File: src/rtl/proc_pkg.sv
// Shared encodings for the simple-processor control unit: opcodes, bus selects,
// ALU codes, step encoding and instruction field positions.
package proc_pkg;

    typedef enum logic [1:0] {
        T0 = 2'd0,
        T1 = 2'd1,
        T2 = 2'd2,
        T3 = 2'd3
    } state_t;

    localparam logic [2:0] OP_MV  = 3'b000;
    localparam logic [2:0] OP_MVT = 3'b001;
    localparam logic [2:0] OP_ADD = 3'b010;
    localparam logic [2:0] OP_SUB = 3'b011;
    localparam logic [2:0] OP_AND = 3'b110;

    localparam logic [3:0] SEL_NONE = 4'd0;
    localparam logic [3:0] SEL_IMM  = 4'd8;
    localparam logic [3:0] SEL_G    = 4'd9;

    localparam logic [1:0] ALU_ADD = 2'b00;
    localparam logic [1:0] ALU_SUB = 2'b01;
    localparam logic [1:0] ALU_AND = 2'b10;

    localparam int OP_HI = 15;
    localparam int OP_LO = 13;
    localparam int M_BIT = 12;
    localparam int RX_HI = 11;
    localparam int RX_LO = 9;
    localparam int RY_HI = 2;
    localparam int RY_LO = 0;

    function automatic logic is_alu(input logic [2:0] op);
        return (op == OP_ADD) || (op == OP_SUB) || (op == OP_AND);
    endfunction

    function automatic logic [1:0] alu_code(input logic [2:0] op);
        case (op)
            OP_SUB:  return ALU_SUB;
            OP_AND:  return ALU_AND;
            default: return ALU_ADD;
        endcase
    endfunction

endpackage

File: src/rtl/proc_decode.sv
// Combinational step decoder: maps the current step and IR to datapath
// control strobes and the next step.
module proc_decode
    import proc_pkg::*;
#(
    parameter int DATA_W = 16,
    parameter int NREG   = 8
) (
    input  state_t            state,
    input  logic              run,
    input  logic [DATA_W-1:0] ir,
    output logic [3:0]        bus_sel,
    output logic [NREG-1:0]   r_in,
    output logic              a_in,
    output logic              g_in,
    output logic [1:0]        alu_op,
    output logic              done,
    output logic              illegal,
    output state_t            next_state
);

    logic [2:0] op;
    logic       imm;
    logic [2:0] rx;
    logic [2:0] ry;
    logic       unused_ir;

    assign op        = ir[OP_HI:OP_LO];
    assign imm       = ir[M_BIT];
    assign rx        = ir[RX_HI:RX_LO];
    assign ry        = ir[RY_HI:RY_LO];
    assign unused_ir = ^ir[RX_LO-1:RY_HI+1];

    function automatic logic [NREG-1:0] onehot(input logic [2:0] idx);
        logic [NREG-1:0] v;
        v      = '0;
        v[idx] = 1'b1;
        return v;
    endfunction

    always_comb begin
        bus_sel    = SEL_NONE;
        r_in       = '0;
        a_in       = 1'b0;
        g_in       = 1'b0;
        alu_op     = ALU_ADD;
        done       = 1'b0;
        illegal    = 1'b0;
        next_state = state;

        case (state)
            T0: begin
                if (run) next_state = T1;
            end
            T1: begin
                next_state = T0;
                case (op)
                    OP_MV: begin
                        bus_sel = imm ? SEL_IMM : {1'b0, ry};
                        r_in    = onehot(rx);
                        done    = 1'b1;
                    end
                    OP_MVT: begin
                        // Register-form MVT is a NOP that still completes
                        if (imm) begin
                            bus_sel = SEL_IMM;
                            r_in    = onehot(rx);
                        end
                        done = 1'b1;
                    end
                    OP_ADD, OP_SUB, OP_AND: begin
                        bus_sel    = {1'b0, rx};
                        a_in       = 1'b1;
                        next_state = T2;
                    end
                    default: begin
                        done    = 1'b1;
                        illegal = 1'b1;
                    end
                endcase
            end
            T2: begin
                next_state = T0;
                if (is_alu(op)) begin
                    bus_sel    = imm ? SEL_IMM : {1'b0, ry};
                    g_in       = 1'b1;
                    alu_op     = alu_code(op);
                    next_state = T3;
                end
            end
            T3: begin
                bus_sel    = SEL_G;
                r_in       = onehot(rx);
                done       = 1'b1;
                next_state = T0;
            end
            default: next_state = T0;
        endcase
    end

endmodule

File: src/rtl/proc_ctrl.sv
// Processor control unit: holds the step register and IR, and gates the
// decoded control strobes off while reset is asserted.
module proc_ctrl
    import proc_pkg::*;
#(
    parameter int DATA_W = 16,
    parameter int NREG   = 8
) (
    input  logic              clk,
    input  logic              reset,
    input  logic              run,
    input  logic [DATA_W-1:0] din,
    output logic [DATA_W-1:0] ir,
    output logic [3:0]        bus_sel,
    output logic [NREG-1:0]   r_in,
    output logic              a_in,
    output logic              g_in,
    output logic [1:0]        alu_op,
    output logic              done,
    output logic              illegal
);

    state_t            state;
    state_t            next_state;
    logic [DATA_W-1:0] ir_reg;

    logic [3:0]        dec_bus_sel;
    logic [NREG-1:0]   dec_r_in;
    logic              dec_a_in;
    logic              dec_g_in;
    logic [1:0]        dec_alu_op;
    logic              dec_done;
    logic              dec_illegal;

    proc_decode #(
        .DATA_W (DATA_W),
        .NREG   (NREG)
    ) u_decode (
        .state      (state),
        .run        (run),
        .ir         (ir_reg),
        .bus_sel    (dec_bus_sel),
        .r_in       (dec_r_in),
        .a_in       (dec_a_in),
        .g_in       (dec_g_in),
        .alu_op     (dec_alu_op),
        .done       (dec_done),
        .illegal    (dec_illegal),
        .next_state (next_state)
    );

    always_ff @(posedge clk) begin
        if (reset) begin
            state  <= T0;
            ir_reg <= '0;
        end else begin
            state <= next_state;
            if (state == T0 && run) ir_reg <= din;
        end
    end

    assign ir = ir_reg;

    // Strobes are killed in the reset cycle so no partial write-back lands
    always_comb begin
        bus_sel = SEL_NONE;
        r_in    = '0;
        a_in    = 1'b0;
        g_in    = 1'b0;
        alu_op  = ALU_ADD;
        done    = 1'b0;
        illegal = 1'b0;
        if (!reset) begin
            bus_sel = dec_bus_sel;
            r_in    = dec_r_in;
            a_in    = dec_a_in;
            g_in    = dec_g_in;
            alu_op  = dec_alu_op;
            done    = dec_done;
            illegal = dec_illegal;
        end
    end

endmodule

File: config.mk
export PLATFORM = asap7
export DESIGN_NAME = proc_ctrl
export DESIGN_NICKNAME = d
export VERILOG_FILES = /design/src/rtl/proc_pkg.sv /design/src/rtl/proc_decode.sv /design/src/rtl/proc_ctrl.sv
export SDC_FILE = /design/constraint.sdc
export NUM_CORES = 1
export LEC_CHECK = 0
export BUFFER_PORTS_ARGS = -buffer_cell BUFx2_ASAP7_75t_R
export CORE_ASPECT_RATIO = 1.2
export CORE_MARGIN = 2.5
export CORE_UTILIZATION = 50
export CORNER = TC
export CTS_BUF_LIST = BUFx4_ASAP7_75t_R
export DETAILED_ROUTE_END_ITERATION = 16
export GPL_TIMING_DRIVEN = 0
export PLACE_DENSITY = 0.85
export SETUP_SLACK_MARGIN = 30.0
export SYNTH_ARGS = -nofsm -noshare
export SYNTH_HDL_FRONTEND = slang
export SYNTH_SLANG_ARGS = --single-unit
File: constraint.sdc
# times in ps, capacitances in fF
create_clock -name clk -period 290 [get_ports clk]
set_input_delay 43.5 -clock clk [delete_from_list [all_inputs] [get_ports clk]]
set_output_delay 43.5 -clock clk [all_outputs]
set_load 5 [all_outputs]
==> flow_summary.json, run 1 <==
{
  "final_hold_viol_count": 0,
  "power_frac_comb": 0.373,
  "critical_path.max_stage_delay_ps": 58,
  "detail_route.wirelength_um": 518,
  "period_minus_ws_final_ps": 315,
  "timing.critical_path.slowest_stage_cell": "OR5x2_ASAP7_75t_R",
  "largest_register_ffs": 16,
  "slew_headroom": 0.816,
  "worst_setup_path_start_kind": "register",
  "num-nets-final": 224,
  "sw_frac_of_total": 0.333,
  "grt_start_max_net_pins": 11,
  "m4_length_um": 79,
  "p_seq_frac": 0.413,
  "synth_seq_cells": 18,
  "synth_cells": 131,
  "synth-warning-count": 1,
  "htree_levels": 1,
  "die-height_um": 11.1,
  "critical_path_buf_inv_count": 2,
  "power_per_cell_area_mw_per_mm2": 8480,
  "max_clock_freq_mhz": 3170,
  "netlist_top_cells_area": "DFFHQNx1_ASAP7_75t_R 34%, OA211x2_ASAP7_75t_R 14%, NAND2x1_ASAP7_75t_R 9.6%, AND3x1_ASAP7_75t_R 9.0%, INVx1_ASAP7_75t_R 5.7%",
  "die_area_um2": 112,
  "fillerInstances": 139,
  "synthesis.area_um2": 15.5,
  "final_min_period_over_clock_period": 1.09,
  "crit-reg2reg-launch": "state[1]$_SDFFE_PP0P_",
  "drt_iter0_markers": 25,
  "max-cap-violations": 0,
  "finClkSkew_ps": 2.27,
  "crit_required_ps": 247,
  "setup_repair_after_global_routing_missed_its_margin": "yes",
  "clock_sinks": 18,
  "detail_route.drc_violations": 0,
  "fp.dieW_um": 10.1,
  "synth_async_sr_flop_share": 0,
  "crit_path_end": "bus_sel[3]",
  "r2r_end": "ir[13]$_SDFFE_PP0P_",
  "maxSlewViolCount": 0,
  "setup.worst_path.class": "register to output pin",
  "core-area_um2": 28.5,
  "critPathArrivalTime_ps": 272,
  "timing.critical_path.max_delay_family": "simple AND/OR/NAND/NOR gates",
  "leftover_overflow_at_the_end_of_global_routing": 0,
  "grt_first_pass_wirelength_um": 756,
  "area_overhead_vs_synth_pct": 54.9,
  "postSynthNetCount": 150,
  "cp_cell_sequence": "BUFx6f > NOR2x2 > OR5x2 > OA21x2 > OAI22x1 > BUFx3",
  "setup_viols_final": 16,
  "post_cts_hold_buffer_count": 0,
  "worst_hold_slack_ps": 6.53,
  "total_switching_power_mw": 0.0677,
  "yosys.cell_types.count": 24,
  "m2Wirelength_um": 173,
  "post-route-worst-setup-slack_ps": -25.1,
  "clkPwrFrac": 0.214,
  "wl_per_cell_um": 2.11,
  "clock_tree.buffer_depth": 2,
  "clk-insertion-delay-late_ps": 52,
  "detailedPlacementHpwl_um": 362,
  "initial_utilization": 0.543,
  "routed_via_density": 6.10,
  "cp_num_cells": 6,
  "grt_use_m3": 0.102,
  "cell_internal_pwr_mw": 0.136,
  "antenna_cells": 0,
  "hold_path.class": "input port to register",
  "cellLeakagePower_nw": 26.6,
  "drt_pre_antenna_iters": 3,
  "share_of_synthesized_area_occupied_by_flip_flops_and_latches": 0.339,
  "grt_pass1_vias": 1464,
  "num_io_pins": 53,
  "globalRoute.busiestLayer": "M3",
  "worst_case_vdd_ir_drop_v": 0.00477,
  "startpoint": "ir[13]$_SDFFE_PP0P_",
  "drtAntennaViolNets": 0,
  "gp_congestion": 0.495,
  "cp_max_fanout": 5,
  "utilization": 0.841,
  "postSynthAreaPerCell_um2": 0.118,
  "violations": "negative setup slack",
  "cts_tree": "done",
  "least_margin_pin_slew_ps": 58.8,
  "clkSlewWorstSetupHoldPaths_ps": 21,
  "m3_wirelength_um": 237,
  "timing.reg2reg.setup_slack_ps": 63,
  "placement_rows": 21,
  "netlist.top_cell.by_area": "DFFHQNx1_ASAP7_75t_R",
  "synthFlopType": "DFFHQNx1_ASAP7_75t_R",
  "mostFrequentLayoutCell": "BUFx2_ASAP7_75t_R",
  "use_m2": 0.0990,
  "numCtsBuffers": 3,
  "grt_use_total": 0.0536,
  "endpoint_kind": "output pin",
  "clock_tree.root_cell": "BUFx4_ASAP7_75t_R",
  "p_total_mw": 0.203,
  "status": "complete, but fails checks",
  "layout.cells.most_common_list": "37 x BUFx2_ASAP7_75t_R, 26 x BUFx3_ASAP7_75t_R, 19 x OA211x2_ASAP7_75t_R",
  "post_route_cells_drive_above_1_share": 0.593,
  "yosys.area.top_type_share": 0.339,
  "reg2reg_depth": 6,
  "routed-via-count": 1500,
  "global_route.usage.m4": 0.0392,
  "portBuffers": 51
}
worst reg2reg max path: stages (launching register included):
cell	delay (ps)
DFFHQNx1_ASAP7_75t_R	61
INVx1_ASAP7_75t_R	24
OR3x1_ASAP7_75t_R	34
BUFx3_ASAP7_75t_R	25
BUFx3_ASAP7_75t_R	31
NAND2x1_ASAP7_75t_R	14
OA211x2_ASAP7_75t_R	27
synth_stat cells (2+ instances only):
cell type	number
BUFx6f_ASAP7_75t_R	3
AOI21x1_ASAP7_75t_R	4
OA211x2_ASAP7_75t_R	19
OA21x2_ASAP7_75t_R	2
OR3x1_ASAP7_75t_R	3
DFFHQNx1_ASAP7_75t_R	18
NAND2x1_ASAP7_75t_R	17
AND3x1_ASAP7_75t_R	16
BUFx2_ASAP7_75t_R	4
INVx1_ASAP7_75t_R	20
BUFx3_ASAP7_75t_R	6
AND2x2_ASAP7_75t_R	3
NOR2x1_ASAP7_75t_R	3
AND4x1_ASAP7_75t_R	3
metrics by stage:
stage	setup WS (ps)	setup TNS, ps	std cells	instance area [um^2]
2_1_floorplan	35.5	0	131	15.5
3_3_place_gp	19.2	0	224	20.4
3_5_place_dp	17.1	0	224	20.4
4_1_cts	-20.6	-60.9	242	23.1
5_1_grt	-30.0	-271	246	24.0
6_report	-25.1	-177	246	24.0
routing by layer:
metal	part of all wire	vias up
M1	-	587
M3	0.46	130
M6	0	0
M7	0	-
M5	0.052	0
M4	0.15	24
M2	0.33	759
cell families (layout without fill, tap and decap cells):
| kind of cell | Yosys count | after routing | synth area share |
|---|---|---|---|
| buf+inv | 34 | 107 | 0.143 |
| xor+xnor | 1 | 1 | 0.0104 |
| compound gates | 30 | 30 | 0.226 |
| flops | 18 | 18 | 0.339 |
| simple gates | 48 | 48 | 0.281 |
layout make-up:
cell class,count,area (um^2),share of cell area
timing repair buffer,69,6.47,0.270
inverter,21,1.02,0.0426
tap,42,1.22,0.0511
sequential,18,5.25,0.219
clock inverter,1,0.0583,0.00243
clock buffer,3,0.306,0.0128
multi-input combinational,79,8.24,0.344
buffer,13,1.39,0.0578
power by group through the flow:
stage               combinational (mW)  clock (mW)  sequential, mW
floorplan                       0.0466           0          0.0865
global placement                0.0609           0          0.0869
detailed placement              0.0616           0          0.0870
CTS                             0.0728      0.0441          0.0839
global route                    0.0788      0.0463          0.0842
finish                          0.0757      0.0436          0.0840
worst min path at each step:
stage,cells past startpoint,to,startpoint,slack [ps]
after floorplan,2,state[0]$_SDFFE_PP0P_,reset,60
after global placement,2,state[0]$_SDFFE_PP0P_,reset,61
after detailed placement,2,state[0]$_SDFFE_PP0P_,reset,61
after CTS,2,state[0]$_SDFFE_PP0P_,reset,4
after global routing,2,state[0]$_SDFFE_PP0P_,reset,7
final,2,state[0]$_SDFFE_PP0P_,reset,7
repair_timing:
item	in CTS	in global routing
setup buffers	14	4
resized for setup	41	9
setup endpoints to repair	18	18
pin swaps	6	4
Note: power is estimated with default switching activity, not from simulation.
==> run 2: changes to the inputs <==
Settings changed: PLACE_DENSITY 0.85 to 0.86.
==> run 2 against run 1 <==
The run still ends with negative setup slack unresolved. First-iteration DRC count increased by 8.0%. Clock-buffer cell count unchanged. Global-route usage decreased by 0.062 points. Critical path type unchanged. Highest routed layer unchanged.
==> flow_summary.json, run 2 (synthesis gave the netlist of run 1 again) <==
{
  "routed-via-count": 1522,
  "hold_path.startpoint": "reset",
  "num-nets-final": 225,
  "setup.worst_path.class": "register to output pin",
  "period_minus_ws_final_ps": 320,
  "grt_start_max_net_pins": 11,
  "p_total_mw": 0.203,
  "endpoint_kind": "output pin",
  "post-route-worst-setup-slack_ps": -29.6,
  "die-height_um": 11.1,
  "placement_rows": 21,
  "cts_tree": "done",
  "detail_route.drc_violations": 0,
  "finClkSkew_ps": 2.48,
  "critPathArrivalTime_ps": 276,
  "worst_case_vdd_ir_drop_v": 0.00453,
  "clkSlewWorstSetupHoldPaths_ps": 22,
  "setup_viols_final": 14,
  "detailedPlacementHpwl_um": 367,
  "place_inst": 224,
  "largest_register_ffs": 16,
  "mostFrequentLayoutCell": "BUFx2_ASAP7_75t_R",
  "clock_sinks": 18,
  "final_min_period_over_clock_period": 1.10,
  "clock_tree.root_cell": "BUFx4_ASAP7_75t_R",
  "maxSlewViolCount": 0,
  "max_clock_freq_mhz": 3130,
  "slew_headroom": 0.802,
  "crit-reg2reg-launch": "state[1]$_SDFFE_PP0P_",
  "hold_path.class": "input port to register",
  "finalNonFillerCells": 247,
  "setup_repair_after_global_routing_missed_its_margin": "yes",
  "num_io_pins": 53,
  "power_per_cell_area_mw_per_mm2": 8410,
  "leftover_overflow_at_the_end_of_global_routing": 0,
  "final_hold_viol_count": 0,
  "violations": "negative setup slack",
  "wl_per_cell_um": 2.26,
  "post_cts_hold_buffer_count": 0,
  "portBuffers": 51,
  "detail_route.wirelength_um": 557,
  "worst_setup_path_start_kind": "register",
  "cellLeakagePower_nw": 27.1,
  "clk-insertion-delay-late_ps": 51,
  "drt_iter0_markers": 27,
  "cp_max_fanout": 5,
  "grt_use_total": 0.0530,
  "status": "complete, but fails checks",
  "grt_pass1_vias": 1432,
  "numCtsBuffers": 3,
  "area_overhead_vs_synth_pct": 56.0,
  "m3_wirelength_um": 260,
  "crit_required_ps": 247,
  "drtAntennaViolNets": 0,
  "gp_congestion": 0.489,
  "drt_pre_antenna_iters": 4,
  "routed_via_density": 6.16,
  "fillerInstances": 118,
  "startpoint": "ir[13]$_SDFFE_PP0P_",
  "multi_input_comb_area_um2": 8.41,
  "layout.cells.most_common_list": "37 x BUFx2_ASAP7_75t_R, 29 x BUFx3_ASAP7_75t_R, 19 x OA211x2_ASAP7_75t_R, 18 x DFFHQNx1_ASAP7_75t_R",
  "clock_tree.buffer_depth": 2,
  "core-area_um2": 28.5,
  "regArea_um2": 5.25,
  "m2Wirelength_um": 187,
  "post_route_cells_drive_above_1_share": 0.610,
  "antenna_cells": 0,
  "least_margin_pin_slew_ps": 63.3,
  "m4_length_um": 76,
  "max-cap-violations": 0,
  "htree_levels": 1,
  "initial_utilization": 0.543,
  "fp.dieW_um": 10.1,
  "die_area_um2": 112,
  "grt_first_pass_wirelength_um": 754
}
-- run 2: cell count changes in the layout (fill, tap and decap cells not counted), moves of 2 or more --
cell,delta
BUFx3_ASAP7_75t_R,+3
INVx1_ASAP7_75t_R,-2
INVx3_ASAP7_75t_R,+2
BUFx6f_ASAP7_75t_R,-3
-- run 2: area by class of cell --
cell class / count / share of cell area
Timing Repair Buffer: 70 / 0.266
Tap cell: 42 / 0.0508
Multi-Input combinational cell: 79 / 0.349
Inverter: 21 / 0.0447
Buffer: 13 / 0.0568
Clock buffer: 3 / 0.0127
Clock inverter: 1 / 0.00242
Sequential cell: 18 / 0.218
-- run 2: path summary, 6_finish.rpt --
kind,endpoint,slack [ps],cells past startpoint
worst max-delay path,bus_sel[3],-30,6
worst min-delay path,state[0]$_SDFFE_PP0P_,6,2
worst max register to register,ir[9]$_SDFFE_PP0P_,37,8
worst min register to register,ir[2]$_SDFFE_PP0P_,83,2
-- run 2: timing repair --
item,CTS,global route
hold endpoints to repair,0,0
pin swaps,9,11
setup buffers,13,6
setup endpoints to repair,18,18
resized for setup,41,12
-- run 2: report_power, final --
group	leakage [nW]	internal [mW]	total [mW]	switching, mW
Clock	0.409	0.0197	0.0441	0.0244
Combinational	22.6	0.0340	0.0749	0.0409
Sequential	4.07	0.0802	0.0841	0.00382
Total	27.1	0.134	0.203	0.0691
-- run 2: stage by stage --
step	cell area [um^2]	TNS (ps)	setup WS, ps	utilization	hold slack [ps]
floorplan	15.5	0	35.5	-	59.8
global placement	20.4	0	19.6	0.717	61.1
detailed placement	20.4	0	18.0	0.717	61.4
CTS	23.1	-58.9	-22.5	0.811	3.89
global route	24.1	-349	-36.1	0.847	6.55
finish	24.1	-261	-29.6	0.847	5.77
-- run 2: critical path, stage by stage (launching register included) --
cell	delay [ps]
DFFHQNx1_ASAP7_75t_R	59
BUFx6f_ASAP7_75t_R	24
NOR2x2_ASAP7_75t_R	15
OR5x2_ASAP7_75t_R	59
OA21x2_ASAP7_75t_R	25
OAI22x1_ASAP7_75t_R	14
BUFx3_ASAP7_75t_R	27
-- run 2: routing by layer --
layer,track usage,share of wire
M2,0.101,0.34
M3,0.0992,0.47
M4,0.0381,0.14
M5,0.0224,0.057
M6,0,0
M7,0,0
==> run 3: changes to the inputs <==
Settings changed: BUFFER_PORTS_ARGS -buffer_cell BUFx2_ASAP7_75t_R to unset, CORE_UTILIZATION 50 to 53, DONT_BUFFER_PORTS set to 1, MAX_ROUTING_LAYER set to M5, PLACE_DENSITY 0.86 to 0.74.
==> run 3 against run 2 <==
The run still ends with negative setup slack unresolved. Via count fell by 20%. Sequential power is essentially flat. Highest routed layer unchanged. Worst setup slack improved by 11 ps. Maximum frequency rose by 3.7%. Combinational power is 23% lower.
==> flow_summary.json, run 3 (synthesis gave the netlist of run 1 again) <==
{
  "status": "complete, but fails checks",
  "violations": "negative setup slack",
  "final_cell_area_um2": 19.1,
  "worst_setup_path_start_kind": "register",
  "least_margin_pin_slew_ps": 74.9,
  "power_per_cell_area_mw_per_mm2": 9700,
  "clock_tree.buffer_depth": 2,
  "leftover_overflow_at_the_end_of_global_routing": 0,
  "m4_length_um": 83,
  "grt_use_total": 0.0594,
  "die_area_um2": 108,
  "drt_iter0_markers": 26,
  "place_ws_ps": 25.1,
  "fp.dieW_um": 9.93,
  "num_io_pins": 53,
  "detailed_place.area_um2": 16.7,
  "max_clock_freq_mhz": 3250,
  "final_hold_viol_count": 0,
  "period_minus_ws_final_ps": 308,
  "clock_tree.root_cell": "BUFx4_ASAP7_75t_R",
  "regArea_um2": 5.25,
  "setup_viols_final": 12,
  "post-route-worst-setup-slack_ps": -18.1,
  "p_total_mw": 0.185,
  "setup.worst_path.class": "register to output pin",
  "area_overhead_vs_synth_pct": 23.3,
  "placement_rows": 21,
  "num-nets-final": 167,
  "layout.cells.most_common_list": "19 x OA211x2_ASAP7_75t_R, 18 x DFFHQNx1_ASAP7_75t_R, 16 x NAND2x1_ASAP7_75t_R, 15 x INVx1_ASAP7_75t_R, 15 x BUFx3_ASAP7_75t_R",
  "max-cap-violations": 0,
  "grt_first_pass_wirelength_um": 628,
  "multi_input_comb_area_um2": 8.66,
  "mostFrequentLayoutCell": "OA211x2_ASAP7_75t_R",
  "numCtsBuffers": 3,
  "clk-insertion-delay-late_ps": 51,
  "drtAntennaViolNets": 0,
  "endpoint_kind": "output pin",
  "routed_via_density": 6.47,
  "core-area_um2": 27.6,
  "cp_max_fanout": 4,
  "largest_register_ffs": 16,
  "m2Wirelength_um": 143,
  "die-height_um": 10.9,
  "maxSlewViolCount": 0,
  "m3_wirelength_um": 164,
  "detail_route.wirelength_um": 424,
  "clkSlewWorstSetupHoldPaths_ps": 21,
  "grt_pass1_vias": 1233,
  "wl_per_cell_um": 2.24,
  "antenna_cells": 0,
  "post_cts_hold_buffer_count": 0,
  "gp_congestion": 0.529,
  "hold_path.class": "input port to register",
  "cts_tree": "done",
  "fillerInstances": 166,
  "cellLeakagePower_nw": 18.3,
  "slew_headroom": 0.766,
  "setup_repair_after_global_routing_missed_its_margin": "yes",
  "worst_hold_slack_ps": 4.00,
  "post_route_cells_drive_above_1_share": 0.524,
  "clock_sinks": 18,
  "htree_levels": 1,
  "detail_route.drc_violations": 0,
  "worst_case_vdd_ir_drop_v": 0.00433,
  "initial_utilization": 0.561,
  "finClkSkew_ps": 2.01,
  "critPathArrivalTime_ps": 265,
  "routed-via-count": 1223,
  "detailedPlacementHpwl_um": 335,
  "crit_required_ps": 247,
  "grt_start_max_net_pins": 11,
  "drt_pre_antenna_iters": 2,
  "final_min_period_over_clock_period": 1.06,
  "portBuffers": 0
}
-- run 3: worst max-delay path: stages (launching register included) --
cell and delay [ps]:
DFFHQNx1_ASAP7_75t_R 56, BUFx6f_ASAP7_75t_R 21, NOR2x2_ASAP7_75t_R 11, OR5x2_ASAP7_75t_R 63, INVx4_ASAP7_75t_R 17, AO33x2_ASAP7_75t_R 44
-- run 3: power breakdown --
| group | leakage [nW] | total [mW] | internal [mW] | switching [mW] |
|---|---|---|---|---|
| Clock | 0.409 | 0.0434 | 0.0197 | 0.0238 |
| Combinational | 13.9 | 0.0576 | 0.0219 | 0.0356 |
| Sequential | 4.07 | 0.0840 | 0.0803 | 0.00374 |
| Total | 18.3 | 0.185 | 0.122 | 0.0631 |
-- run 3: worst paths after layout --
| kind | cells after the start | slack (ps) | end | startpoint |
|---|---|---|---|---|
| worst min-delay path | 2 | 4 | state[0]$_SDFFE_PP0P_ | reset |
| worst max register to register | 8 | 43 | ir[13]$_SDFFE_PP0P_ | state[1]$_SDFFE_PP0P_ |
| worst min register to register | 2 | 83 | ir[8]$_SDFFE_PP0P_ | ir[8]$_SDFFE_PP0P_ |
| worst max-delay path | 5 | -18 | bus_sel[1] | ir[13]$_SDFFE_PP0P_ |
-- run 3: layer usage --
metal | part of all wire | GRT usage
M7 | 0 | -
M6 | 0 | -
M5 | 0.075 | 0.0250
M4 | 0.20 | 0.0421
M3 | 0.39 | 0.0744
M2 | 0.34 | 0.0868
-- run 3: timing repair --
item                       CTS  global route
setup endpoints to repair   17            18
gates resized for setup     31             1
cloned                       1             0
pin swaps                    6             1
setup buffers               11             0
-- run 3: through the flow --
| stage | util | instances | TNS (ps) |
|---|---|---|---|
| global placement | 0.606 | 173 | 0 |
| floorplan | - | 131 | 0 |
| global route | 0.692 | 189 | -248 |
| finish | 0.692 | 189 | -159 |
| CTS | 0.691 | 189 | -157 |
| detailed placement | 0.606 | 173 | 0 |
-- run 3: area by class of cell --
cell class / count / area share
clock inverter: 1 / 0.00306
clock buffer: 3 / 0.0161
tap: 42 / 0.0642
buffer: 13 / 0.0719
sequential: 18 / 0.275
multi-input combinational: 79 / 0.454
timing repair buffer: 12 / 0.0566
inverter: 21 / 0.0589
